$ cat src/rtl/send_row.sv
// send_row: row serializer between the row source and the DCNN datapath.
//
// Latches one ROW_W-bit row while `ready` is high in IDLE, then streams it out
// as NWORDS = ROW_W/BUS_W words of BUS_W bits, most significant word first.
// After the last word is accepted, `send` pulses for one cycle to request the
// next row. The block then idles for GAP_CYCLES cycles so the producer can
// update `row` before it may be latched again.
//
// Handshake: a word transfers on a rising clk edge where out_valid && out_ready;
// out_data (and out_parity) stay constant while out_valid=1 and out_ready=0,
// and out_valid never drops before its word has been accepted.
//
// Ports:
//   clk        in   rising-edge clock
//   rst        in   asynchronous, active-low reset
//   row        in   ROW_W  row data, bit ROW_W-1 is sent first; sampled at latch only
//   ready      in   high = `row` holds a valid new row (level)
//   send       out  one-cycle pulse: row fully transmitted, request next row
//   out_data   out  BUS_W  current output word
//   out_valid  out  out_data valid
//   out_ready  in   downstream accepts the current word
//   busy       out  high in any state other than IDLE
//   out_parity out  XOR of out_data (only when SEND_ROW_PARITY_EN is defined)
//   dbg_state  out  current FSM state (0 IDLE, 1 XFER, 2 DONE, 3 GAP)
//
// Optional feature macro: SEND_ROW_PARITY_EN adds the out_parity output.
// All outputs are registered.

module send_row #(
    parameter int ROW_W      = 480,
    parameter int BUS_W      = 16,
    parameter int GAP_CYCLES = 2
) (
    input  logic             clk,
    input  logic             rst,
    input  logic [ROW_W-1:0] row,
    input  logic             ready,
    output logic             send,
    output logic [BUS_W-1:0] out_data,
    output logic             out_valid,
    input  logic             out_ready,
    output logic             busy,
`ifdef SEND_ROW_PARITY_EN
    output logic             out_parity,
`endif
    output logic [1:0]       dbg_state
);

    localparam int NWORDS = ROW_W / BUS_W;
    localparam int CNT_W  = (NWORDS > 1) ? $clog2(NWORDS) : 1;
    localparam int GAP_W  = $clog2(GAP_CYCLES + 1);

    localparam logic [CNT_W-1:0] LAST_WORD = CNT_W'(NWORDS - 1);
    localparam logic [GAP_W-1:0] GAP_LOAD  = GAP_W'(GAP_CYCLES);

    typedef enum logic [1:0] {
        S_IDLE = 2'd0,
        S_XFER = 2'd1,
        S_DONE = 2'd2,
        S_GAP  = 2'd3
    } state_t;

    state_t           state_q, state_d;
    logic [ROW_W-1:0] shift_q, shift_d;
    logic [CNT_W-1:0] cnt_q, cnt_d;
    logic [GAP_W-1:0] gap_q, gap_d;
    logic [BUS_W-1:0] out_data_q, out_data_d;
    logic             out_valid_q, out_valid_d;
    logic             send_q, send_d;
    logic             busy_q, busy_d;
    logic             accept;

    assign accept = out_valid_q && out_ready;

    always_comb begin
        state_d     = state_q;
        shift_d     = shift_q;
        cnt_d       = cnt_q;
        gap_d       = gap_q;
        out_data_d  = out_data_q;
        out_valid_d = 1'b0;
        send_d      = 1'b0;

        case (state_q)
            S_IDLE: begin
                if (ready) begin
                    shift_d     = row;
                    cnt_d       = '0;
                    out_data_d  = row[ROW_W-1 -: BUS_W];
                    out_valid_d = 1'b1;
                    state_d     = S_XFER;
                end
            end
            S_XFER: begin
                out_valid_d = 1'b1;
                if (accept) begin
                    shift_d = shift_q << BUS_W;
                    cnt_d   = cnt_q + CNT_W'(1);
                    if (cnt_q == LAST_WORD) begin
                        // Last word leaves this edge: raise send in DONE.
                        out_valid_d = 1'b0;
                        out_data_d  = '0;
                        send_d      = 1'b1;
                        state_d     = S_DONE;
                    end else begin
                        out_data_d = shift_d[ROW_W-1 -: BUS_W];
                    end
                end
            end
            S_DONE: begin
                gap_d   = GAP_LOAD;
                state_d = S_GAP;
            end
            S_GAP: begin
                // `ready` is deliberately ignored here; the producer is
                // still updating `row` after the send pulse.
                gap_d = gap_q - GAP_W'(1);
                if (gap_q == GAP_W'(1)) begin
                    state_d = S_IDLE;
                end
            end
            default: begin
                state_d = S_IDLE;
            end
        endcase

        busy_d = (state_d != S_IDLE);
    end

    always_ff @(posedge clk or negedge rst) begin
        if (!rst) begin
            state_q     <= S_IDLE;
            shift_q     <= '0;
            cnt_q       <= '0;
            gap_q       <= '0;
            out_data_q  <= '0;
            out_valid_q <= 1'b0;
            send_q      <= 1'b0;
            busy_q      <= 1'b0;
        end else begin
            state_q     <= state_d;
            shift_q     <= shift_d;
            cnt_q       <= cnt_d;
            gap_q       <= gap_d;
            out_data_q  <= out_data_d;
            out_valid_q <= out_valid_d;
            send_q      <= send_d;
            busy_q      <= busy_d;
        end
    end

`ifdef SEND_ROW_PARITY_EN
    logic out_parity_q, out_parity_d;

    // Parity follows the word it describes and is forced low while no word is valid.
    always_comb begin
        out_parity_d = out_valid_d ? (^out_data_d) : 1'b0;
    end

    always_ff @(posedge clk or negedge rst) begin
        if (!rst) begin
            out_parity_q <= 1'b0;
        end else begin
            out_parity_q <= out_parity_d;
        end
    end

    assign out_parity = out_parity_q;
`endif

    assign send      = send_q;
    assign out_data  = out_data_q;
    assign out_valid = out_valid_q;
    assign busy      = busy_q;
    assign dbg_state = state_q;

endmodule

$ cat config.mk
export PLATFORM = asap7
export DESIGN_NAME = send_row
export DESIGN_NICKNAME = d
export VERILOG_FILES = /design/src/rtl/send_row.sv
export SDC_FILE = /design/constraint.sdc
export NUM_CORES = 1
export LEC_CHECK = 0
export ABC_AREA = 1
export BUFFER_PORTS_ARGS = -buffer_cell BUFx2_ASAP7_75t_R
export CAP_MARGIN = 20
export CORE_UTILIZATION = 57
export CORNER = TC
export CTS_CLUSTER_SIZE = 40
export DETAILED_ROUTE_END_ITERATION = 16
export PLACE_DENSITY = 0.83
export SKIP_LAST_GASP = 1
export SYNTH_ARGS = -nofsm -noshare
export SYNTH_HDL_FRONTEND = slang
export SYNTH_SLANG_ARGS = --single-unit
$ cat constraint.sdc
# times in ps, capacitances in fF
create_clock -name clk -period 368 [get_ports clk]
set_clock_uncertainty 20 [all_clocks]
set_input_delay 18.4 -clock clk [delete_from_list [all_inputs] [get_ports clk]]
set_output_delay 18.4 -clock clk [all_outputs]
set_load 0.5 [all_outputs]
==> impl_results.md <==
* Status: finished with violations
* Violated checks: negative hold slack, negative setup slack
* Via-to-Cell Ratio at 7.57
* Crit path arrival time at 449 ps
* Unrepaired setup endpoints after global routing: true
* Final Wtd Congestion at 0.601
* Top cell type's share of synthesized area at 52.7%
* M2 wire length at 3130 um
* Final period util at 104%
* DR WL M3 at 7200 um
* Post-route ant nets at 0
* Post-route DRC at 0
* Wire per inst at 2.82 um
* Critical Path Max Stage Delay at 82 ps
* Sequential-to-total area share from yosys stat at 52.7%
* Setup Crit Path Kind: reg2reg
* Port bufs at 504
* Via count at 36,085
* Die X at 26.9 um
* Die area at 725 um2
* Row cnt at 92
* First-pass GRT wire length at 15,100 um
* Starting DRT DRC Count at 990
* Synthesized cell area at 354 um2
* Critical path depth at 7
* CTS tree: built
* Share of layout cells above drive strength 1 at 46.0%
* Synth Area per Inst at 0.162 um2
* Hold crit path type: in2reg
* Max Fclk at 2610 MHz
* Post-Route WL at 13,400 um
* Critical Path Fanout Max at 70
* Diodes inserted at 0
* Effective utilization at floorplan at 57.2%
* Placed cell count at 3,263
* CTS Buf Count at 27
* Area of the multi-input gates at 133 um2
* Vias in the first global route at 27,639
* Gr usage total at 16.1%
* CP startpoint kind: flop
* Reg-to-reg endpoint: shift_q[298]
* Worst path top cell family by delay: buffers and inverters
* Critical path destination: shift_q[298]
* M4 wire len at 2160 um
* Clock Path Buffers at 3
* CORE AREA at 618 um2
* Least-Margin Pin Slew at 160 ps
* Max-slew violation count at 0
* Die height at 26.9 um
* Count of cell types in the netlist at 24
* Largest cells by area after synthesis: DFFASRHQNx1, AOI22x1, OAI21x1
* Setup WS post-layout at -14.6 ps
* Largest net degree at the start of global routing at 71
* Required time of the critical path at 435 ps
* Depth of the worst register-to-register path at 7
* Setup violators final at 47
* Dpl ws at 21.6 ps
* Clock slew at the register clock pins of the worst setup and hold paths at 27 ps
* Post-DP Area at 411 um2
* Sequential cell area at 187 um2
* HPWL after DPL at 6240 um
* Final Hold Fails at 426
* Launch point of the worst path: dbg_state[0]
* Lkg Pwr at 397 nW
* Worst vdd ir at 7030 uV
* Maxcap violations at 0
* Total gr overflow at 0
* I/O pins at 505
* YS warnings at 1
* Max_slew headroom at 50.0%
* Mapped Cells at 2,187
* Layout area overhead at 49.4%
* Reg-to-reg slack, setup at -15 ps
* Cell Pwr Density at 15,100 nW/um2
* Filler cells at 1,544
* Tmin final at 383 ps
* Pre-Repair DR Iteration Count at 4
* R2R Path Start: dbg_state[0]
* H-tree levels at 1
* Worst path cell trace: INVx3, NAND2x2, NOR2x2, BUFx6f, BUFx10, AOI22x1, OAI21x1
* Flops & latches, synth at 492
* Setup crit end kind: flop
* CTS Sinks at 492
* Hold Slack at -50.5 ps
* NumNets Final at 5,052
* CP Buf/Inv Count at 3
* Critical-path top delay cell: DFFASRHQNx1
* Post-route cell area at 529 um2
* Worst-Skew Late Latency at 102 ps
* Final Instance Count excl. Fillers at 4,768
* Root Buffer: BUFx8
* Final Util at 85.5%
* Cell taking the most area after synthesis: DFFASRHQNx1
-- placed cells by master (no fill, tap or decap), types with 24 or more instances in the layout --
cell / Yosys / final
NAND2x1: 41 / 41
BUFx16f: 0 / 24
DFFASRHQNx1: 492 / 492
NOR2x1: 24 / 24
AND2x2: 32 / 32
OAI21x1: 454 / 454
INVx1: 478 / 478
TIEHIx1: 1 / 492
BUFx2: 73 / 1965
AOI22x1: 449 / 449
-- synthesized netlist by cell type --
| library cell | number |
|---|---|
| NOR2x2 | 2 |
| XOR2x2 | 1 |
| NOR2x1 | 24 |
| INVx1 | 478 |
| DFFASRHQNx1 | 492 |
| INVx2 | 2 |
| NAND3x1 | 3 |
| TIEHIx1 | 1 |
| AO21x1 | 19 |
| AOI22x1 | 449 |
| NAND2x1 | 41 |
| OR3x1 | 1 |
| OAI21x1 | 454 |
| AOI21x1 | 20 |
| NAND2x2 | 2 |
| AND3x1 | 3 |
| NOR3x1 | 1 |
| BUFx6f | 4 |
| OA21x2 | 1 |
| BUFx2 | 73 |
| BUFx3 | 66 |
| BUFx4f | 16 |
| INVx3 | 2 |
| AND2x2 | 32 |
-- where the power goes --
| part | internal (W) | switching [W] | leakage (nW) |
|---|---|---|---|
| combinational | 0.00153 | 0.00243 | 302 |
| clock | 0.000590 | 0.000580 | 16.5 |
| sequential | 0.00228 | 0.000562 | 78.3 |
-- how the worst min path moves through the flow --
stage               cells after the start           end  slack (ps)  startpoint
detailed placement                      1  shift_q[366]          15         rst
global placement                        1  shift_q[366]          15         rst
floorplan                               0          busy         -23         rst
finish                                  5   shift_q[91]         -51     row[91]
global route                            5  shift_q[225]         -53    row[225]
CTS                                     3  shift_q[302]         -82    row[302]
-- layout make-up --
cell class | instances | area share, %
timing repair buffer | 2020 | 28.5
tie | 492 | 4.07
clock inverter | 5 | 0.0965
sequential | 492 | 35.3
tap | 184 | 1.01
clock buffer | 40 | 1.94
inverter | 482 | 4.02
multi-input combinational | 1053 | 25.1
-- worst reg2reg max path: stages (launching register included) --
cell	delay, ps
DFFASRHQNx1	82
INVx3	20
NAND2x2	22
NOR2x2	28
BUFx6f	35
BUFx10	51
AOI22x1	90
OAI21x1	24
-- stage by stage --
stage / total power, W / setup TNS [ps]
after global placement: 0.00565 / 0
after CTS: 0.00720 / 0
after detailed placement: 0.00572 / 0
after global routing: 0.00810 / -583
final: 0.00797 / -155
after floorplan: 0.00533 / 0
-- per-layer routing --
layer | up-vias | share of wire, % | global-route usage (%)
M1 | 11603 | - | -
M2 | 18586 | 23 | 34.8
M3 | 5007 | 54 | 34.7
M4 | 867 | 16 | 4.56
M5 | 18 | 7.1 | 4.40
M6 | 4 | 0.059 | 0
M7 | - | 0.045 | 0.230
-- logic make-up after synthesis --
| family | after synthesis | share of synthesized area, % |
|---|---|---|
| other | 1 | 0.0124 |
| AOI/OAI and AO/OA | 943 | 34.6 |
| DFF | 492 | 52.7 |
| and+or+nand+nor | 109 | 2.84 |
| xor gates and xnor gates | 1 | 0.0453 |
| buffers and inverters | 641 | 9.81 |
-- registers in the layout (all words and copies together), names as in the netlist --
register   count
busy           1
cnt_q          5
dbg_state      2
gap_q          2
out_data      16
out_valid      1
send           1
shift_q      464
-- what timing repair did --
item                       4_1_cts  5_1_grt
setup buffers                    0        1
hold buffers                   663      796
hold endpoints to repair       978      486
setup endpoints to repair        0       73
Note: power is estimated with default switching activity, not from simulation.
